Note: the PDK is modified. The flow below ran on ASAP7 with modified .lib files, in which the cells' delays, pin capacitances and power were randomly rescaled. The results are therefore not those of the original ASAP7. The other PDK files (.lef, .gds, wire RC) are unchanged.

`src/rtl/pipeline_driver.sv`:
```
`default_nettype none
// ============================================================================
// pipeline_driver
//   LFSR stimulus driver and self-checker for enable-gated register pipelines.
//   Revision: 1.0
// ============================================================================
module pipeline_driver #(
    parameter int          WIDTH       = 8,
    parameter int          DEPTH       = 2,
    parameter int          NUM_VECTORS = 16,
    parameter logic [15:0] SEED        = 16'h0009
) (
    input  logic             clock,
    input  logic             reset,
    input  logic             start,
    output logic [WIDTH-1:0] a,
    output logic             en,
    input  logic [WIDTH-1:0] y,
    output logic             busy,
    output logic             done,
    output logic             pass,
    output logic             fail,
    output logic [15:0]      err_step,
    output logic [WIDTH-1:0] err_got,
    output logic [WIDTH-1:0] err_exp
);

    localparam logic [15:0] SEED_EFF   = (SEED == 16'h0000) ? 16'h0001 : SEED;
    localparam logic [15:0] LAST_STEP  = 16'(NUM_VECTORS - 1);
    localparam logic [3:0]  LAST_DRAIN = 4'(DEPTH);

    typedef enum logic [1:0] {
        S_IDLE  = 2'd0,
        S_RUN   = 2'd1,
        S_DRAIN = 2'd2,
        S_DONE  = 2'd3
    } state_t;

    state_t           r_state;
    state_t           w_state_nxt;
    logic             w_load;
    logic             w_mismatch;
    logic [15:0]      r_lfsr;
    logic [15:0]      w_lfsr_nxt;
    logic [15:0]      r_step;
    logic [15:0]      w_step_inc;
    logic [3:0]       r_drain;
    logic [WIDTH-1:0] r_model [DEPTH];
    logic [WIDTH-1:0] w_model_out;

    assign w_lfsr_nxt  = {r_lfsr[14:0], r_lfsr[15] ^ r_lfsr[13] ^ r_lfsr[12] ^ r_lfsr[10]};
    assign w_step_inc  = r_step + 16'd1;
    assign w_model_out = r_model[DEPTH-1];
    // Both y and the model are pre-edge values, so they line up with the DUT.
    assign w_mismatch  = ((r_state == S_RUN) || (r_state == S_DRAIN)) && (y != w_model_out);

    always_ff @(posedge clock or posedge reset) begin
        if (reset) begin
            r_state <= S_IDLE;
        end else begin
            r_state <= w_state_nxt;
        end
    end

    always_comb begin
        w_state_nxt = r_state;
        w_load      = 1'b0;
        busy        = (r_state == S_RUN) || (r_state == S_DRAIN);
        done        = (r_state == S_DONE);
        case (r_state)
            S_IDLE, S_DONE: begin
                if (start) begin
                    w_state_nxt = S_RUN;
                    w_load      = 1'b1;
                end
            end
            S_RUN: begin
                if (w_mismatch) begin
                    w_state_nxt = S_DONE;
                end else if (r_step == LAST_STEP) begin
                    w_state_nxt = S_DRAIN;
                end
            end
            S_DRAIN: begin
                if (w_mismatch || (r_drain == LAST_DRAIN)) begin
                    w_state_nxt = S_DONE;
                end
            end
            default: w_state_nxt = S_IDLE;
        endcase
    end

    always_ff @(posedge clock or posedge reset) begin
        if (reset) begin
            a        <= '0;
            en       <= 1'b0;
            pass     <= 1'b0;
            fail     <= 1'b0;
            err_step <= '0;
            err_got  <= '0;
            err_exp  <= '0;
            r_lfsr   <= SEED_EFF;
            r_step   <= '0;
            r_drain  <= '0;
            for (int i = 0; i < DEPTH; i++) begin
                r_model[i] <= '0;
            end
        end else begin
            // Expected-output model mirrors the DUT contract: shift on driven en.
            if (w_load) begin
                for (int i = 0; i < DEPTH; i++) begin
                    r_model[i] <= '0;
                end
            end else if (en) begin
                r_model[0] <= a;
                for (int i = 1; i < DEPTH; i++) begin
                    r_model[i] <= r_model[i-1];
                end
            end

            if (w_load) begin
                a        <= SEED_EFF[WIDTH-1:0];
                en       <= 1'b1;
                r_lfsr   <= SEED_EFF;
                r_step   <= '0;
                r_drain  <= '0;
                pass     <= 1'b0;
                fail     <= 1'b0;
                err_step <= '0;
                err_got  <= '0;
                err_exp  <= '0;
            end else if (w_mismatch) begin
                a        <= '0;
                en       <= 1'b0;
                fail     <= 1'b1;
                err_step <= r_step;
                err_got  <= y;
                err_exp  <= w_model_out;
            end else if (r_state == S_RUN) begin
                r_lfsr <= w_lfsr_nxt;
                r_step <= w_step_inc;
                if (r_step == LAST_STEP) begin
                    a       <= '0;
                    en      <= 1'b1;
                    r_drain <= '0;
                end else begin
                    a  <= w_lfsr_nxt[WIDTH-1:0];
                    en <= (w_step_inc[1:0] != 2'd3);
                end
            end else if (r_state == S_DRAIN) begin
                if (r_drain == LAST_DRAIN) begin
                    a    <= '0;
                    en   <= 1'b0;
                    pass <= 1'b1;
                end else begin
                    r_drain <= r_drain + 4'd1;
                    r_step  <= w_step_inc;
                end
            end
        end
    end

endmodule
`default_nettype wire

```
`config.mk`:
```
export PLATFORM = asap7
export DESIGN_NAME = pipeline_driver
export DESIGN_NICKNAME = d
export VERILOG_FILES = /design/src/rtl/pipeline_driver.sv
export SDC_FILE = /design/constraint.sdc
export NUM_CORES = 1
export LEC_CHECK = 0
export BC_NLDM_LIB_FILES = /design/modified/asap7sc7p5t_AO_RVT_FF_nldm_211120.lib /design/modified/asap7sc7p5t_INVBUF_RVT_FF_nldm_220122.lib /design/modified/asap7sc7p5t_OA_RVT_FF_nldm_211120.lib /design/modified/asap7sc7p5t_SIMPLE_RVT_FF_nldm_211120.lib /design/modified/asap7sc7p5t_SEQ_RVT_FF_nldm_220123.lib
export CAP_MARGIN = 0
export CORE_MARGIN = 1.2
export CORE_UTILIZATION = 45
export CORNER = BC
export CTS_CLUSTER_DIAMETER = 10
export DETAILED_ROUTE_END_ITERATION = 12
export DONT_BUFFER_PORTS = 1
export GPL_TIMING_DRIVEN = 0
export PLACE_DENSITY = 0.62
export SYNTH_ARGS = -nofsm -noshare
export SYNTH_HDL_FRONTEND = slang
export SYNTH_SLANG_ARGS = --single-unit
```
`constraint.sdc`:
```
# times in ps, capacitances in fF
create_clock -name clock -period 610 [get_ports clock]
set_input_delay 122 -clock clock [delete_from_list [all_inputs] [get_ports clock]]
set_output_delay 122 -clock clock [all_outputs]
set_load 5 [all_outputs]
```
`asap7_excerpts/config.mk`:
```
# Excerpt of asap7/config.mk
# A value set with ?= is a default, which the design's own settings replace.
export DONT_USE_CELLS          = *x1p*_ASAP7* *xp*_ASAP7*
export DONT_USE_CELLS          += SDF* ICG*
export PLACE_DENSITY ?= 0.60
export MIN_ROUTING_LAYER       ?= M2
export MIN_CLK_ROUTING_LAYER   ?= M4
export MAX_ROUTING_LAYER       ?= M7
```
`asap7_excerpts/tech.lef`:
```
# Excerpt of asap7/lef/asap7_tech_1x_201209.lef
LAYER M1
  TYPE ROUTING ;
  DIRECTION VERTICAL ;
  PITCH 0.036 ;
  WIDTH 0.018 ;
END M1
LAYER M2
  TYPE ROUTING ;
  DIRECTION HORIZONTAL ;
  WIDTH 0.018 ;
  PITCH 0.045 0.036 ;
END M2
LAYER M3
  TYPE ROUTING ;
  DIRECTION VERTICAL ;
  PITCH 0.036 ;
  WIDTH 0.018 ;
END M3
LAYER M4
  TYPE ROUTING ;
  DIRECTION HORIZONTAL ;
  PITCH 0.048 ;
  WIDTH 0.024 ;
END M4
LAYER M5
  TYPE ROUTING ;
  DIRECTION VERTICAL ;
  PITCH 0.048 ;
  WIDTH 0.024 ;
END M5
LAYER M6
  TYPE ROUTING ;
  DIRECTION HORIZONTAL ;
  PITCH 0.064 ;
  WIDTH 0.032 ;
END M6
LAYER M7
  TYPE ROUTING ;
  DIRECTION VERTICAL ;
  PITCH 0.064 ;
  WIDTH 0.032 ;
  TYPE ROUTING ;
  DIRECTION VERTICAL ;
END M7
# Excerpt of asap7/lef/asap7sc7p5t_28_R_1x_220121a.lef
SITE asap7sc7p5t
  CLASS CORE ;
  SIZE 0.054 BY 0.270 ;
END asap7sc7p5t
```
`asap7_excerpts/setRC.tcl`:
```
# Excerpt of asap7/setRC.tcl
# kohm/um and fF/um, for estimates until the routed wires are extracted.
set_layer_rc -layer M2 -resistance 4.62311E-02 -capacitance 1.84542E-01
set_layer_rc -layer M3 -resistance 3.63251E-02 -capacitance 1.53955E-01
set_layer_rc -layer M4 -resistance 2.03083E-02 -capacitance 1.89434E-01
set_layer_rc -layer M5 -resistance 1.93005E-02 -capacitance 1.71593E-01
set_layer_rc -layer M6 -resistance 1.18619E-02 -capacitance 1.76146E-01
set_layer_rc -layer M7 -resistance 1.25311E-02 -capacitance 1.47030E-01
set_wire_rc -signal -resistance 3.23151E-02 -capacitance 1.73323E-01
set_wire_rc -clock -resistance 5.13971E-02 -capacitance 1.44549E-01
```
`asap7_excerpts/modified/cells.lib`:
```
/* modified .lib: these are not the original PDK's values */
/* Excerpt of the modified library that the flow read. It holds, for a selection of cell families,
   the type with the most total area after synthesis of the first run. It also covers part of the
   worst setup path after layout of the first run. Delay tables are given for some arcs of that
   path, cut to the rows and columns near its slews and loads. The other tables are samples, cut to
   their first index points. All files have the units and conditions of the first. Other cells,
   attributes and tables are omitted. */
/* /design/modified/asap7sc7p5t_AO_RVT_FF_nldm_211120.lib (modified) */
library (asap7sc7p5t_AO_RVT_FF_nldm_211120) {
  delay_model : table_lookup;
  capacitive_load_unit (1,ff);
  leakage_power_unit : "1pW";
  time_unit : "1ps";
  voltage_unit : "1V";
  nom_voltage : 0.77;
  lu_table_template (delay_template_7x7_x1) {
    variable_1 : input_net_transition;
    variable_2 : total_output_net_capacitance;
  }
  cell (AO21x1_ASAP7_75t_R) {
    area : 0.08748;
    leakage_power () {
      value : 63.9718;
    }
    pin (Y) {
      direction : output;
      function : "(A1 * A2) + (B)";
      timing () {
        related_pin : "A1";
        timing_sense : positive_unate;
        timing_type : combinational;
        cell_rise (delay_template_7x7_x1) {
          index_1 ("5, 10, 20");
          index_2 ("0.72, 1.44, 2.88");
          values ( \
            "10.0905, 11.952, 15.2862", \
            "10.809, 12.6735, 16.0033", \
            "11.9986, 13.8972, 17.2624" \
          );
        }
      }
    }
    pin (A1) {
      direction : input;
      capacitance : 0.917612;
    }
    pin (A2) {
      direction : input;
      capacitance : 0.938576;
    }
    pin (B) {
      direction : input;
      capacitance : 0.939005;
    }
  }
}
/* /design/modified/asap7sc7p5t_INVBUF_RVT_FF_nldm_220122.lib (modified) */
library (asap7sc7p5t_INVBUF_RVT_FF_nldm_211120) {
  lu_table_template (delay_template_7x7_x1) {
    variable_1 : input_net_transition;
    variable_2 : total_output_net_capacitance;
  }
  power_lut_template (power_template_7x7_x1) {
    variable_1 : input_transition_time;
    variable_2 : total_output_net_capacitance;
  }
  cell (BUFx2_ASAP7_75t_R) {
    area : 0.0729;
    leakage_power () {
      value : 98.2858;
    }
    pin (Y) {
      direction : output;
      function : "A";
      timing () {
        related_pin : "A";
        timing_sense : positive_unate;
        timing_type : combinational;
        cell_rise (delay_template_7x7_x1) {
          index_1 ("40, 80, 160");
          index_2 ("11.52, 23.04");
          values ( \
            "25.288, 36.2811", \
            "28.8559, 39.9159", \
            "33.5338, 44.5206" \
          );
        }
      }
    }
    pin (A) {
      direction : input;
      capacitance : 0.571272;
    }
  }
  cell (INVx1_ASAP7_75t_R) {
    area : 0.04374;
    leakage_power () {
      value : 31.6377;
    }
    pin (Y) {
      direction : output;
      function : "!A";
      timing () {
        related_pin : "A";
        timing_sense : negative_unate;
        timing_type : combinational;
        cell_rise (delay_template_7x7_x1) {
          index_1 ("10, 20");
          index_2 ("5.76, 11.52, 23.04");
          values ( \
            "24.831, 43.3815, 80.4189", \
            "29.1238, 47.6154, 84.5664" \
          );
        }
      }
      internal_power () {
        related_pin : "A";
        rise_power (power_template_7x7_x1) {
          index_1 ("5, 10, 20");
          index_2 ("0.72, 1.44");
          values ( \
            "0.138941, 0.143097", \
            "0.133777, 0.136278", \
            "0.135581, 0.136558" \
          );
        }
      }
    }
    pin (A) {
      direction : input;
      capacitance : 0.96404;
    }
  }
}
/* /design/modified/asap7sc7p5t_OA_RVT_FF_nldm_211120.lib (modified) */
library (asap7sc7p5t_OA_RVT_FF_nldm_211120) {
  lu_table_template (delay_template_7x7_x1) {
    variable_1 : input_net_transition;
    variable_2 : total_output_net_capacitance;
  }
  power_lut_template (power_template_7x7_x1) {
    variable_1 : input_transition_time;
    variable_2 : total_output_net_capacitance;
  }
  cell (OA211x2_ASAP7_75t_R) {
    area : 0.11664;
    leakage_power () {
      value : 136.239;
    }
    pin (Y) {
      direction : output;
      function : "(A1 * B * C) + (A2 * B * C)";
      timing () {
        related_pin : "A1";
        timing_sense : positive_unate;
        timing_type : combinational;
        cell_rise (delay_template_7x7_x1) {
          index_1 ("5, 10");
          index_2 ("1.44, 2.88");
          values ( \
            "16.8423, 19.3518", \
            "18.0775, 20.5037" \
          );
        }
      }
      internal_power () {
        related_pin : "C";
        when : "(!A1 * A2 * B)";
        rise_power (power_template_7x7_x1) {
          index_1 ("5, 10");
          index_2 ("1.44, 2.88");
          values ( \
            "0.181403, 0.186145", \
            "0.179721, 0.184303" \
          );
        }
      }
    }
    pin (A1) {
      direction : input;
      capacitance : 0.779279;
    }
    pin (A2) {
      direction : input;
      capacitance : 0.821403;
    }
    pin (B) {
      direction : input;
      capacitance : 0.629304;
    }
    pin (C) {
      direction : input;
      capacitance : 0.644056;
    }
  }
}
/* /design/modified/asap7sc7p5t_SIMPLE_RVT_FF_nldm_211120.lib (modified) */
library (asap7sc7p5t_SIMPLE_RVT_FF_nldm_250407) {
  lu_table_template (delay_template_7x7) {
    variable_1 : input_net_transition;
    variable_2 : total_output_net_capacitance;
  }
  cell (AND3x1_ASAP7_75t_R) {
    area : 0.08748;
    cell_leakage_power : 41.2687;
    leakage_power () {
      value : 41.2687;
    }
    pin (Y) {
      direction : output;
      function : "(A * B * C)";
      timing () {
        related_pin : "A";
        timing_sense : positive_unate;
        timing_type : combinational;
        cell_rise (delay_template_7x7) {
          index_1 ("5, 10, 20");
          index_2 ("0.72, 1.44, 2.88");
          values ( \
            "16.0344, 18.6404, 23.0903", \
            "17.3127, 19.9042, 24.3472", \
            "19.8466, 22.4517, 26.9087" \
          );
        }
      }
    }
    pin (A) {
      direction : input;
      capacitance : 0.97345;
    }
    pin (B) {
      direction : input;
      capacitance : 0.912546;
    }
    pin (C) {
      direction : input;
      capacitance : 0.961671;
    }
  }
  cell (MAJx2_ASAP7_75t_R) {
    area : 0.13122;
    cell_leakage_power : 187.984;
    leakage_power () {
      value : 187.984;
    }
    pin (Y) {
      direction : output;
      function : "(A * B) + (A * C) + (B * C)";
      timing () {
        related_pin : "A";
        timing_sense : positive_unate;
        timing_type : combinational;
        cell_rise (delay_template_7x7) {
          index_1 ("5, 10, 20");
          index_2 ("1.44, 2.88");
          values ( \
            "10.8848, 12.5688", \
            "11.8308, 13.5122", \
            "13.7021, 15.3785" \
          );
        }
      }
    }
    pin (A) {
      direction : input;
      capacitance : 0.805309;
    }
    pin (B) {
      direction : input;
      capacitance : 1.52585;
    }
    pin (C) {
      direction : input;
      capacitance : 1.31401;
    }
  }
  cell (NAND2x1_ASAP7_75t_R) {
    area : 0.08748;
    cell_leakage_power : 81.7855;
    leakage_power () {
      value : 81.7855;
    }
    pin (Y) {
      direction : output;
      function : "(!A) + (!B)";
      timing () {
        related_pin : "A";
        timing_sense : negative_unate;
        timing_type : combinational;
        cell_rise (delay_template_7x7) {
          index_1 ("5, 10, 20");
          index_2 ("0.72, 1.44, 2.88");
          values ( \
            "9.38348, 11.8062, 16.5157", \
            "11.3667, 13.8039, 18.5454", \
            "14.8761, 17.776, 22.7044" \
          );
        }
      }
    }
    pin (A) {
      direction : input;
      capacitance : 1.08977;
    }
    pin (B) {
      direction : input;
      capacitance : 1.09136;
    }
  }
  cell (NOR2x1_ASAP7_75t_R) {
    area : 0.08748;
    cell_leakage_power : 43.1205;
    leakage_power () {
      value : 43.1205;
    }
    pin (Y) {
      direction : output;
      function : "(!A * !B)";
      timing () {
        related_pin : "A";
        timing_sense : negative_unate;
        timing_type : combinational;
        cell_rise (delay_template_7x7) {
          index_1 ("5, 10, 20");
          index_2 ("0.72, 1.44, 2.88");
          values ( \
            "4.66781, 5.96741, 8.50925", \
            "5.50625, 6.84733, 9.40188", \
            "6.58643, 8.18536, 11.0239" \
          );
        }
      }
    }
    pin (A) {
      direction : input;
      capacitance : 1.547;
    }
    pin (B) {
      direction : input;
      capacitance : 1.56795;
    }
  }
  cell (OR3x1_ASAP7_75t_R) {
    area : 0.08748;
    cell_leakage_power : 56.7892;
    leakage_power () {
      value : 56.7892;
    }
    pin (Y) {
      direction : output;
      function : "(A) + (B) + (C)";
      timing () {
        related_pin : "A";
        timing_sense : positive_unate;
        timing_type : combinational;
        cell_rise (delay_template_7x7) {
          index_1 ("5, 10, 20");
          index_2 ("0.72, 1.44");
          values ( \
            "7.68886, 9.2909", \
            "8.77199, 10.3761", \
            "10.2515, 11.8786" \
          );
        }
      }
    }
    pin (A) {
      direction : input;
      capacitance : 0.92171;
    }
    pin (B) {
      direction : input;
      capacitance : 0.864594;
    }
    pin (C) {
      direction : input;
      capacitance : 0.911238;
    }
  }
  cell (TIEHIx1_ASAP7_75t_R) {
    area : 0.04374;
    cell_leakage_power : 0.665931;
    leakage_power () {
      value : 0.665931;
    }
    pin (H) {
      direction : output;
      function : "1";
    }
  }
  cell (XOR2x2_ASAP7_75t_R) {
    area : 0.16038;
    cell_leakage_power : 104.095;
    leakage_power () {
      value : 104.095;
    }
    pin (Y) {
      direction : output;
      function : "(A * !B) + (!A * B)";
      timing () {
        related_pin : "A";
        timing_sense : non_unate;
        timing_type : combinational;
        cell_rise (delay_template_7x7) {
          index_1 ("5, 10, 20");
          index_2 ("1.44, 2.88, 5.76");
          values ( \
            "18.0726, 20.0952, 23.5384", \
            "19.2206, 21.2465, 24.6889", \
            "21.2171, 23.2447, 26.6893" \
          );
        }
      }
    }
    pin (A) {
      direction : input;
      capacitance : 1.5037;
    }
    pin (B) {
      direction : input;
      capacitance : 1.63343;
    }
  }
}
/* /design/modified/asap7sc7p5t_SEQ_RVT_FF_nldm_220123.lib (modified) */
library (asap7sc7p5t_SEQ_RVT_FF_nldm_220123) {
  lu_table_template (delay_template_7x7) {
    variable_1 : input_net_transition;
    variable_2 : total_output_net_capacitance;
  }
  power_lut_template (passive_power_template_7x1) {
    variable_1 : input_transition_time;
  }
  cell (DFFASRHQNx1_ASAP7_75t_R) {
    area : 0.37908;
    leakage_power () {
      value : 163.977;
    }
    pin (QN) {
      direction : output;
      function : "IQN";
      timing () {
        related_pin : "CLK";
        timing_sense : non_unate;
        timing_type : rising_edge;
        cell_fall (delay_template_7x7) {
          index_1 ("10, 20");
          index_2 ("1.44, 2.88");
          values ( \
            "34.4219, 39.6015", \
            "36.7146, 41.9013" \
          );
        }
      }
    }
    pin (CLK) {
      direction : input;
      capacitance : 0.72957;
      internal_power () {
        when : "(!D * !RESETN * !SETN * !QN)";
        rise_power (passive_power_template_7x1) {
          index_1 ("5, 10, 20");
          values ( \
            "0.317775, 0.313177, 0.308723" \
          );
        }
      }
    }
    pin (D) {
      direction : input;
      capacitance : 0.903972;
    }
    pin (RESETN) {
      direction : input;
      capacitance : 1.16422;
    }
    pin (SETN) {
      direction : input;
      capacitance : 1.68847;
    }
    ff (IQN,IQNN) {
      clear : "!SETN";
      clocked_on : "CLK";
      next_state : "!D";
      preset : "!RESETN";
    }
  }
}
```
The following results are with the modified .lib, not the original.
The excerpt's cells in the synthesized netlist of the first run
- cells by type (library cell ; number ; total area (sq um)):
    DFFASRHQNx1 ; 97 ; 36.771
    OA211x2 ; 34 ; 3.966
    INVx1 ; 81 ; 3.543
    AO21x1 ; 38 ; 3.324
    NAND2x1 ; 36 ; 3.149
    AND3x1 ; 31 ; 2.712
    OR3x1 ; 31 ; 2.712
    BUFx2 ; 25 ; 1.822
    XOR2x2 ; 11 ; 1.764
    NOR2x1 ; 8 ; 0.700
    MAJx2 ; 1 ; 0.131
    TIEHIx1 ; 1 ; 0.044
    types not in the excerpt (31) ; 142 ; 17.379
    all cells ; 536 ; 78.018

Cell delays on the worst setup path of the routed design of the first run
Extracted parasitics: loads include the wires, and delays are computed at the effective capacitance, not at the whole load.
- path kind: register -> output
- clock arrival at the launching flip-flop: 37.7 ps
- arcs (library cell ; pins ; transitions ; input wire delay (ps) ; input slew (ps) ; output load (fF) ; cell delay (ps) ; output arrival (ps)):
    DFFASRHQNx1 ; CLK to QN ; rise to fall ; 0.0 ; 19.8 ; 1.68 ; 37.5 ; 75.1
    INVx1 ; A to Y ; fall to rise ; 0.1 ; 17.0 ; 6.63 ; 30.3 ; 105.5
    BUFx2 ; A to Y ; rise to rise ; 0.5 ; 53.5 ; 13.77 ; 27.5 ; 133.5
- arrival time: 136.0 ps
- required time: 488.0 ps
- path slack: 352.0 ps

The following results are with the modified .lib, not the original.
==> impl_results.html, run 1 <==
<table>
<tr><th>Metric</th><th>Value</th></tr>
<tr><th colspan="2">Global routing</th></tr>
<tr><td>M3 global-route usage</td><td>0.1604</td></tr>
<tr><td>Remaining global-route overflow</td><td>0</td></tr>
<tr><td>Peak-usage layer in the global routing report</td><td>M2</td></tr>
<tr><td>First-pass GRT wire length</td><td>2535 microns</td></tr>
<tr><td>GRT M4 Usage</td><td>0.02755</td></tr>
<tr><td>Maximum number of pins on one net before global-route repair</td><td>35</td></tr>
<tr><td>Global Route Usage Sum</td><td>0.08248</td></tr>
<tr><td>Via count of the first global-routing pass</td><td>4666</td></tr>
<tr><td>GR M2 Demand/Resource</td><td>0.1934</td></tr>
<tr><th colspan="2">Routing</th></tr>
<tr><td>Number of vias in the routed layout</td><td>5261</td></tr>
<tr><td>Number of design-rule violations left by the first detailed-router iteration</td><td>120</td></tr>
<tr><td>First-pass iteration count of the detailed router</td><td>4</td></tr>
<tr><td>Residual DRC</td><td>0</td></tr>
<tr><td>Post-DR vias/cell</td><td>7.052</td></tr>
<tr><td>Wire per inst</td><td>2.173 microns</td></tr>
<tr><td>Final routed wirelength across all metal layers</td><td>1621 microns</td></tr>
<tr><td>Routed M3 length</td><td>795 microns</td></tr>
<tr><td>Total routed wire length on the M2 layer</td><td>615 microns</td></tr>
<tr><td>Remaining antenna violation count</td><td>0</td></tr>
<tr><td>WL M4</td><td>177 microns</td></tr>
<tr><th colspan="2">STA</th></tr>
<tr><td>Minimum clock period</td><td>258.0 ps</td></tr>
<tr><td>Max Transition Viols Final</td><td>0</td></tr>
<tr><td>Unrepaired setup endpoints after global routing</td><td>no</td></tr>
<tr><td>Total negative slack</td><td>0 ps</td></tr>
<tr><td>Final worst clock skew</td><td>3.473 ps</td></tr>
<tr><td>Smallest setup slack after layout</td><td>352.0 ps</td></tr>
<tr><td>Count of final hold-check violations</td><td>0</td></tr>
<tr><td>Max Clock Freq</td><td>3.875 GHz</td></tr>
<tr><td>Number of failing setup endpoints in the final timing report</td><td>0</td></tr>
<tr><td>Worst slew slack as a fraction of its limit</td><td>0.6447</td></tr>
<tr><td>Worst Max-Slew Pin Slew</td><td>113.7 ps</td></tr>
<tr><td>Final critical-path share of the clock period</td><td>0.4230</td></tr>
<tr><th colspan="2">Status</th></tr>
<tr><td>Result of the run</td><td>complete, no violations</td></tr>
<tr><th colspan="2">Power</th></tr>
<tr><td>Design internal power</td><td>423.3 uW</td></tr>
<tr><td>Proportion of total power due to net switching</td><td>0.5451</td></tr>
<tr><td>Clk network pwr share</td><td>0.163</td></tr>
<tr><td>Flop pwr share</td><td>0.294</td></tr>
<tr><td>Peak ir drop on the vdd network</td><td>3598 uV</td></tr>
<tr><td>Pwr/cell area</td><td>10640 mW/mm^2</td></tr>
<tr><td>Sw Pwr</td><td>507.3 uW</td></tr>
<tr><td>Portion of total power attributed to combinational logic</td><td>0.543</td></tr>
<tr><td>Overall power</td><td>930.7 uW</td></tr>
<tr><td>P_leak</td><td>0.03982 uW</td></tr>
<tr><th colspan="2">Floorplan</th></tr>
<tr><td>Num rows</td><td>48</td></tr>
<tr><td>Boundary pin count</td><td>56</td></tr>
<tr><td>Chip Width</td><td>15.57 microns</td></tr>
<tr><td>Die height</td><td>15.57 microns</td></tr>
<tr><td>Floorplan core area</td><td>170.1 sq um</td></tr>
<tr><td>Die ar.</td><td>242.3 sq um</td></tr>
<tr><td>Initial core utilization</td><td>0.4588</td></tr>
<tr><th colspan="2">Worst setup path</th></tr>
<tr><td>Worst reg2reg setup slack</td><td>404 ps</td></tr>
<tr><td>Startpoint of the worst register-to-register path</td><td>r_state[1]</td></tr>
<tr><td>Critical register-to-register path endpoint</td><td>err_exp[2]</td></tr>
<tr><td>Maximum fanout encountered on the critical timing path</td><td>10</td></tr>
<tr><td>Critical path required time</td><td>488 ps</td></tr>
<tr><td>Launch point of the worst path</td><td>en</td></tr>
<tr><td>Element type at the critical path start</td><td>flop</td></tr>
<tr><td>Critical Path AT</td><td>136 ps</td></tr>
<tr><td>Type of the worst setup path</td><td>flop to output port</td></tr>
<tr><td>Worst Setup End Kind</td><td>output port</td></tr>
<tr><td>Worst Setup EP</td><td>en</td></tr>
<tr><td>Number of cells traversed by the worst register-to-register path</td><td>7</td></tr>
<tr><th colspan="2">Synthesis</th></tr>
<tr><td>Seq/Total Area, Yosys</td><td>0.4713</td></tr>
<tr><td>Gate count after technology mapping</td><td>536</td></tr>
<tr><td>Warnings, synthesis</td><td>1</td></tr>
<tr><td>Distinct cell type count after synthesis</td><td>43</td></tr>
<tr><td>Flip-flop and latch count after synthesis</td><td>97</td></tr>
<tr><td>Most frequently used flop master after synthesis</td><td>DFFASRHQNx1_ASAP7_75t_R</td></tr>
<tr><td>Synth async-reset ratio</td><td>1.000</td></tr>
<tr><td>Synthesized area</td><td>78.02 sq um</td></tr>
<tr><td>Post-Syn Area per Cell</td><td>0.1456 sq um</td></tr>
<tr><th colspan="2">Clocking</th></tr>
<tr><td>Sinks on the clock net</td><td>97</td></tr>
<tr><td>CTS tree</td><td>done</td></tr>
<tr><td>CTS buffer count</td><td>9</td></tr>
<tr><td>Hold-fix buffers at CTS</td><td>0</td></tr>
<tr><td>Count of instances resized after the clock tree is built</td><td>0</td></tr>
<tr><td>Largest buffer count on any clock path</td><td>2</td></tr>
<tr><td>Post CTS Setup Buffer Count</td><td>0</td></tr>
<tr><td>Clock-pin slew reported for the worst setup and hold paths after clock tree synthesis</td><td>20 ps</td></tr>
<tr><td>Cell at the root of the clock tree</td><td>BUFx4_ASAP7_75t_R</td></tr>
<tr><td>H-tree levels</td><td>3</td></tr>
<tr><td>Worst-skew pair later-pin latency</td><td>38 ps</td></tr>
<tr><th colspan="2">Flow run</th></tr>
<tr><td># Max-Cap Violations</td><td>0</td></tr>
<tr><th colspan="2">Placed design</th></tr>
<tr><td>Pre-CTS WS</td><td>341.0 ps</td></tr>
<tr><td>Number of buffers inserted by port buffering</td><td>0</td></tr>
<tr><td>Instance count after placement with tap cells included</td><td>730</td></tr>
<tr><td>Global placement routability congestion</td><td>0.5814</td></tr>
<tr><td>Final HPWL DP</td><td>1216 microns</td></tr>
<tr><th colspan="2">Worst hold path</th></tr>
<tr><td>Path type of the worst min-delay path</td><td>flop to flop</td></tr>
<tr><th colspan="2">Final layout</th></tr>
<tr><td>Commonest cells after routing, fill and taps aside</td><td>97 x DFFASRHQNx1_ASAP7_75t_R, 97 x TIEHIx1_ASAP7_75t_R, 80 x INVx1_ASAP7_75t_R</td></tr>
<tr><td>Core Util, Final</td><td>0.5142</td></tr>
<tr><td>Combined flip-flop and latch cell area</td><td>36.77 sq um</td></tr>
<tr><td>Area added between synthesis and finish</td><td>12.09%</td></tr>
<tr><td>Number of nets in the layout</td><td>656</td></tr>
<tr><td>Filler cells</td><td>898</td></tr>
<tr><td>Share of cells above drive strength 1</td><td>0.2369</td></tr>
<tr><td>Combined area of the multi-input logic cells</td><td>32.53 sq um</td></tr>
<tr><td>Antenna Cells</td><td>0</td></tr>
<tr><td>Final standard cell count with taps included and fillers excluded</td><td>746</td></tr>
</table>
## worst min-delay path by stage
stage	from	endpoint	slack, ps	cells after the start
3_5_place_dp	r_lfsr[14]	r_lfsr[15]	34	1
4_1_cts	r_lfsr[14]	r_lfsr[15]	33	1
5_1_grt	r_lfsr[14]	r_lfsr[15]	34	1
2_1_floorplan	r_lfsr[14]	r_lfsr[15]	33	1
3_3_place_gp	r_lfsr[14]	r_lfsr[15]	34	1
6_report	r_lfsr[14]	r_lfsr[15]	33	1
## routing by layer
metal  share of wire  vias up
M7                 0        -
M6                 0        0
M5             0.020        0
M4              0.11       39
M3              0.49      316
M2              0.38     3010
M1                 -     1896
## worst max-delay path, stage by stage, from the launching register on
cell and delay [ps]:
DFFASRHQNx1_ASAP7_75t_R 37, INVx1_ASAP7_75t_R 30, BUFx2_ASAP7_75t_R 27
## power groups by stage
| stage | clock network, uW | logic (uW) | registers [uW] |
|---|---|---|---|
| after floorplan | 0 | 455 | 277 |
| after global placement | 0 | 500 | 281 |
| after detailed placement | 0 | 507 | 279 |
| after CTS | 154 | 508 | 274 |
| after global routing | 161 | 526 | 276 |
| final | 152 | 505 | 274 |
## cell families (layout without fill, tap and decap cells)
kind of cell / count (synthesis) / in the layout / share of synthesized area
buffers and inverters: 136 / 154 / 0.1112
DFF: 97 / 97 / 0.4713
AOI/OAI and AO/OA: 125 / 125 / 0.1807
and+or+nand+nor: 156 / 156 / 0.1919
xor gates and xnor gates: 20 / 20 / 0.04261
adders and majority gates: 1 / 1 / 0.001682
other: 1 / 97 / 0.0005606
## sequential cells by signal (all words and copies together), names as in the netlist
signal / flops
en: 1
r_state: 2
fail: 1
r_step: 16
r_lfsr: 16
pass: 1
r_drain: 4
r_model: 8
err_got: 8
a: 8
w_model_out: 8
err_step: 16
err_exp: 8
## per-stage QoR
stage	area (sq um)	hold WS [ps]
floorplan	82.22	32.57
global placement	85.02	33.62
detailed placement	85.70	34.48
CTS	87.45	32.86
global route	87.45	33.73
finish	87.45	32.81
## cell type report
| type | instances | area share |
|---|---|---|
| Clock inverter | 6 | 0.008169 |
| Multi-Input combinational cell | 302 | 0.3720 |
| Inverter | 82 | 0.04185 |
| Tap cell | 96 | 0.03201 |
| Tie cell | 97 | 0.04852 |
| Buffer | 54 | 0.05785 |
| Sequential cell | 97 | 0.4205 |
| Clock buffer | 10 | 0.01184 |
| Timing Repair Buffer | 2 | 0.007336 |
## cell usage after synthesis (all sizes together) (7+ instances only)
master     count  area [sq um]
INV           82         3.616
DFFASRHQN     97         36.77
XNOR2          9         1.560
OA211         34         3.966
NOR2           9        0.8456
AND2           8        0.7582
OR5            7        0.8165
OR4           13         1.356
OR3           32         2.843
AND4           7        0.7144
OAI21         27         3.149
AO21          39         3.426
XOR2          11         1.764
NAND2         38         3.441
AOI21         10         1.166
AND3          33         2.916
BUF           54         5.059
Note: power is estimated with default switching activity, not from simulation.
==> run 2: changes to the inputs <==
Settings changed: PLACE_DENSITY 0.62 to 0.64.
Clock period 610 ps to 218 ps, I/O delays scaled along.
The following results are with the modified .lib, not the original.
==> impl_results.html, run 2 (same netlist as run 1, synthesis figures left out) <==
<table>
<tr><th>Metric</th><th>Value</th></tr>
<tr><th colspan="2">Worst setup path</th></tr>
<tr><td>Series of cell instances along the critical path</td><td>BUFx4f -&gt; XOR2x2 -&gt; OAI21x1 -&gt; BUFx3 -&gt; BUFx4f -&gt; BUFx6f -&gt; OAI21x1</td></tr>
<tr><td>Delay of the slowest cell on the worst path</td><td>39 ps</td></tr>
<tr><td>Startpoint of the worst register-to-register path</td><td>r_state[1]</td></tr>
<tr><td>Maximum fanout encountered on the critical timing path</td><td>10</td></tr>
<tr><td>Worst reg2reg setup slack</td><td>13 ps</td></tr>
<tr><td>Element type at the critical path start</td><td>flop</td></tr>
<tr><td>Launch point of the worst path</td><td>r_state[1]</td></tr>
<tr><td>Worst Setup EP</td><td>err_exp[4]</td></tr>
<tr><td>Type of the worst setup path</td><td>flop to flop</td></tr>
<tr><td>Critical Path Slowest Stage Cell</td><td>DFFASRHQNx1_ASAP7_75t_R</td></tr>
<tr><td>Worst Setup End Kind</td><td>flop</td></tr>
<tr><td>Number of cells traversed by the worst register-to-register path</td><td>7</td></tr>
<tr><td>Critical register-to-register path endpoint</td><td>err_exp[4]</td></tr>
<tr><td>Critical path required time</td><td>244 ps</td></tr>
<tr><td>Critical Path AT</td><td>230 ps</td></tr>
<tr><th colspan="2">STA</th></tr>
<tr><td>Minimum clock period</td><td>204.8 ps</td></tr>
<tr><td>Final worst clock skew</td><td>3.510 ps</td></tr>
<tr><td>Max Clock Freq</td><td>4.882 GHz</td></tr>
<tr><td>Count of final hold-check violations</td><td>0</td></tr>
<tr><td>Number of failing setup endpoints in the final timing report</td><td>0</td></tr>
<tr><td>Worst Max-Slew Pin Slew</td><td>95.30 ps</td></tr>
<tr><td>Unrepaired setup endpoints after global routing</td><td>no</td></tr>
<tr><td>Worst slew slack as a fraction of its limit</td><td>0.7022</td></tr>
<tr><td>Max Transition Viols Final</td><td>0</td></tr>
<tr><td>Final critical-path share of the clock period</td><td>0.9397</td></tr>
<tr><th colspan="2">Clocking</th></tr>
<tr><td>Clock-pin slew reported for the worst setup and hold paths after clock tree synthesis</td><td>19 ps</td></tr>
<tr><td>Count of instances resized after the clock tree is built</td><td>0</td></tr>
<tr><td>Post CTS Setup Buffer Count</td><td>0</td></tr>
<tr><td>Worst-skew pair later-pin latency</td><td>38 ps</td></tr>
<tr><td>H-tree levels</td><td>3</td></tr>
<tr><td>Sinks on the clock net</td><td>97</td></tr>
<tr><td>CTS buffer count</td><td>9</td></tr>
<tr><td>Cell at the root of the clock tree</td><td>BUFx4_ASAP7_75t_R</td></tr>
<tr><td>Hold-fix buffers at CTS</td><td>0</td></tr>
<tr><td>CTS tree</td><td>done</td></tr>
<tr><td>Largest buffer count on any clock path</td><td>2</td></tr>
<tr><th colspan="2">Routing</th></tr>
<tr><td>Number of design-rule violations left by the first detailed-router iteration</td><td>203</td></tr>
<tr><td>Routed M3 length</td><td>786 microns</td></tr>
<tr><td>Residual DRC</td><td>0</td></tr>
<tr><td>Number of vias in the routed layout</td><td>5326</td></tr>
<tr><td>WL M4</td><td>188 microns</td></tr>
<tr><td>Wire per inst</td><td>2.153 microns</td></tr>
<tr><td>Remaining antenna violation count</td><td>0</td></tr>
<tr><td>Final routed wirelength across all metal layers</td><td>1604 microns</td></tr>
<tr><td>Post-DR vias/cell</td><td>7.149</td></tr>
<tr><td>First-pass iteration count of the detailed router</td><td>4</td></tr>
<tr><td>Total routed wire length on the M2 layer</td><td>599 microns</td></tr>
<tr><th colspan="2">Floorplan</th></tr>
<tr><td>Initial core utilization</td><td>0.4588</td></tr>
<tr><td>Die ar.</td><td>242.3 sq um</td></tr>
<tr><td>Num rows</td><td>48</td></tr>
<tr><td>Die height</td><td>15.57 microns</td></tr>
<tr><td>Floorplan core area</td><td>170.1 sq um</td></tr>
<tr><td>Boundary pin count</td><td>56</td></tr>
<tr><td>Chip Width</td><td>15.57 microns</td></tr>
<tr><th colspan="2">Flow run</th></tr>
<tr><td># Max-Cap Violations</td><td>0</td></tr>
<tr><th colspan="2">Power</th></tr>
<tr><td>P_leak</td><td>0.04010 uW</td></tr>
<tr><td>Peak ir drop on the vdd network</td><td>8913 uV</td></tr>
<tr><td>Pwr/cell area</td><td>30050 mW/mm^2</td></tr>
<tr><th colspan="2">Final layout</th></tr>
<tr><td>Registers with the most flip-flops</td><td>err_step: 16 flops, r_lfsr: 16 flops, r_step: 16 flops</td></tr>
<tr><td>Antenna Cells</td><td>0</td></tr>
<tr><td>Share of cells above drive strength 1</td><td>0.2357</td></tr>
<tr><td>Commonest cells after routing, fill and taps aside</td><td>97 x DFFASRHQNx1_ASAP7_75t_R, 97 x TIEHIx1_ASAP7_75t_R, 80 x INVx1_ASAP7_75t_R</td></tr>
<tr><td>Number of nets in the layout</td><td>656</td></tr>
<tr><td>Core Util, Final</td><td>0.5141</td></tr>
<tr><td>Area added between synthesis and finish</td><td>12.05%</td></tr>
<tr><td>Final standard cell count with taps included and fillers excluded</td><td>745</td></tr>
<tr><td>Filler cells</td><td>891</td></tr>
<tr><th colspan="2">Global routing</th></tr>
<tr><td>Global Route Usage Sum</td><td>0.08140</td></tr>
<tr><td>Via count of the first global-routing pass</td><td>4679</td></tr>
<tr><td>Remaining global-route overflow</td><td>0</td></tr>
<tr><td>First-pass GRT wire length</td><td>2522 microns</td></tr>
<tr><td>Maximum number of pins on one net before global-route repair</td><td>47</td></tr>
<tr><th colspan="2">Placed design</th></tr>
<tr><td>Instance count after placement with tap cells included</td><td>730</td></tr>
<tr><td>Number of buffers inserted by port buffering</td><td>0</td></tr>
<tr><td>Final HPWL DP</td><td>1202 microns</td></tr>
<tr><td>Global placement routability congestion</td><td>0.5855</td></tr>
<tr><th colspan="2">Worst hold path</th></tr>
<tr><td>Path type of the worst min-delay path</td><td>input pin to asynchronous set/reset pin</td></tr>
<tr><th colspan="2">Status</th></tr>
<tr><td>Result of the run</td><td>complete, no violations</td></tr>
</table>
run 2: cell types whose count changed in the layout (fill, tap and decap cells not counted), sizes merged:
cell and change:
BUF +1, INV -1, CKINVDC -1
run 2: worst max-delay path, delay by kind of cell (launching register included):
kind | cells | cell delay (ps)
DFF | 1 | 39
AOI/OAI and AO/OA | 2 | 36
xor gates and xnor gates | 1 | 36
buffers and inverters | 4 | 72
run 2: worst min path at each step:
stage | to | slack (ps)
after CTS | err_got[0] | 6
final | w_model_out[4] | 5
after detailed placement | r_lfsr[15] | 34
after global routing | err_got[4] | 4
after floorplan | r_lfsr[15] | 33
after global placement | r_lfsr[15] | 34
run 2: area by class of cell:
type	instances	area, sq um	area share
repair buffers	2	0.6415	0.007338
inverters	82	3.660	0.04186
tie cells	97	4.243	0.04853
clock inverters	4	0.3353	0.003836
clock buffers	11	1.385	0.01584
flip-flops and latches	97	36.77	0.4206
multi-input cells	302	32.53	0.3721
well taps	96	2.799	0.03202
plain buffers	54	5.059	0.05787
run 2: stage by stage:
step           power [uW]  setup TNS [ps]  area, sq um  hold slack (ps)  worst slack [ps]
3_5_place_dp         2196               0        85.70            34.04             19.18
3_3_place_gp         2179          -2.324        85.05            33.62            -2.324
5_1_grt              2711               0        87.42            4.465             7.541
6_report             2627               0        87.42            4.911             13.15
2_1_floorplan        2045               0        82.25            32.57             25.01
4_1_cts              2634               0        87.42            5.931             16.18
run 2: where the power goes:
group	switching, uW	leakage, uW	internal (uW)	total, uW
registers	90.1	0.00881	676	767
logic	1010	0.0298	400	1410
clock network	303	0.00153	143	446
run 2: routing by layer:
| metal | GRT usage | share of wire | vias up |
|---|---|---|---|
| M7 | 0 | 0 | - |
| M6 | 0 | 0 | 0 |
| M5 | 0.01728 | 0.018 | 0 |
| M4 | 0.03109 | 0.12 | 39 |
| M3 | 0.1592 | 0.49 | 347 |
| M2 | 0.1911 | 0.37 | 3049 |
| M1 | - | - | 1891 |
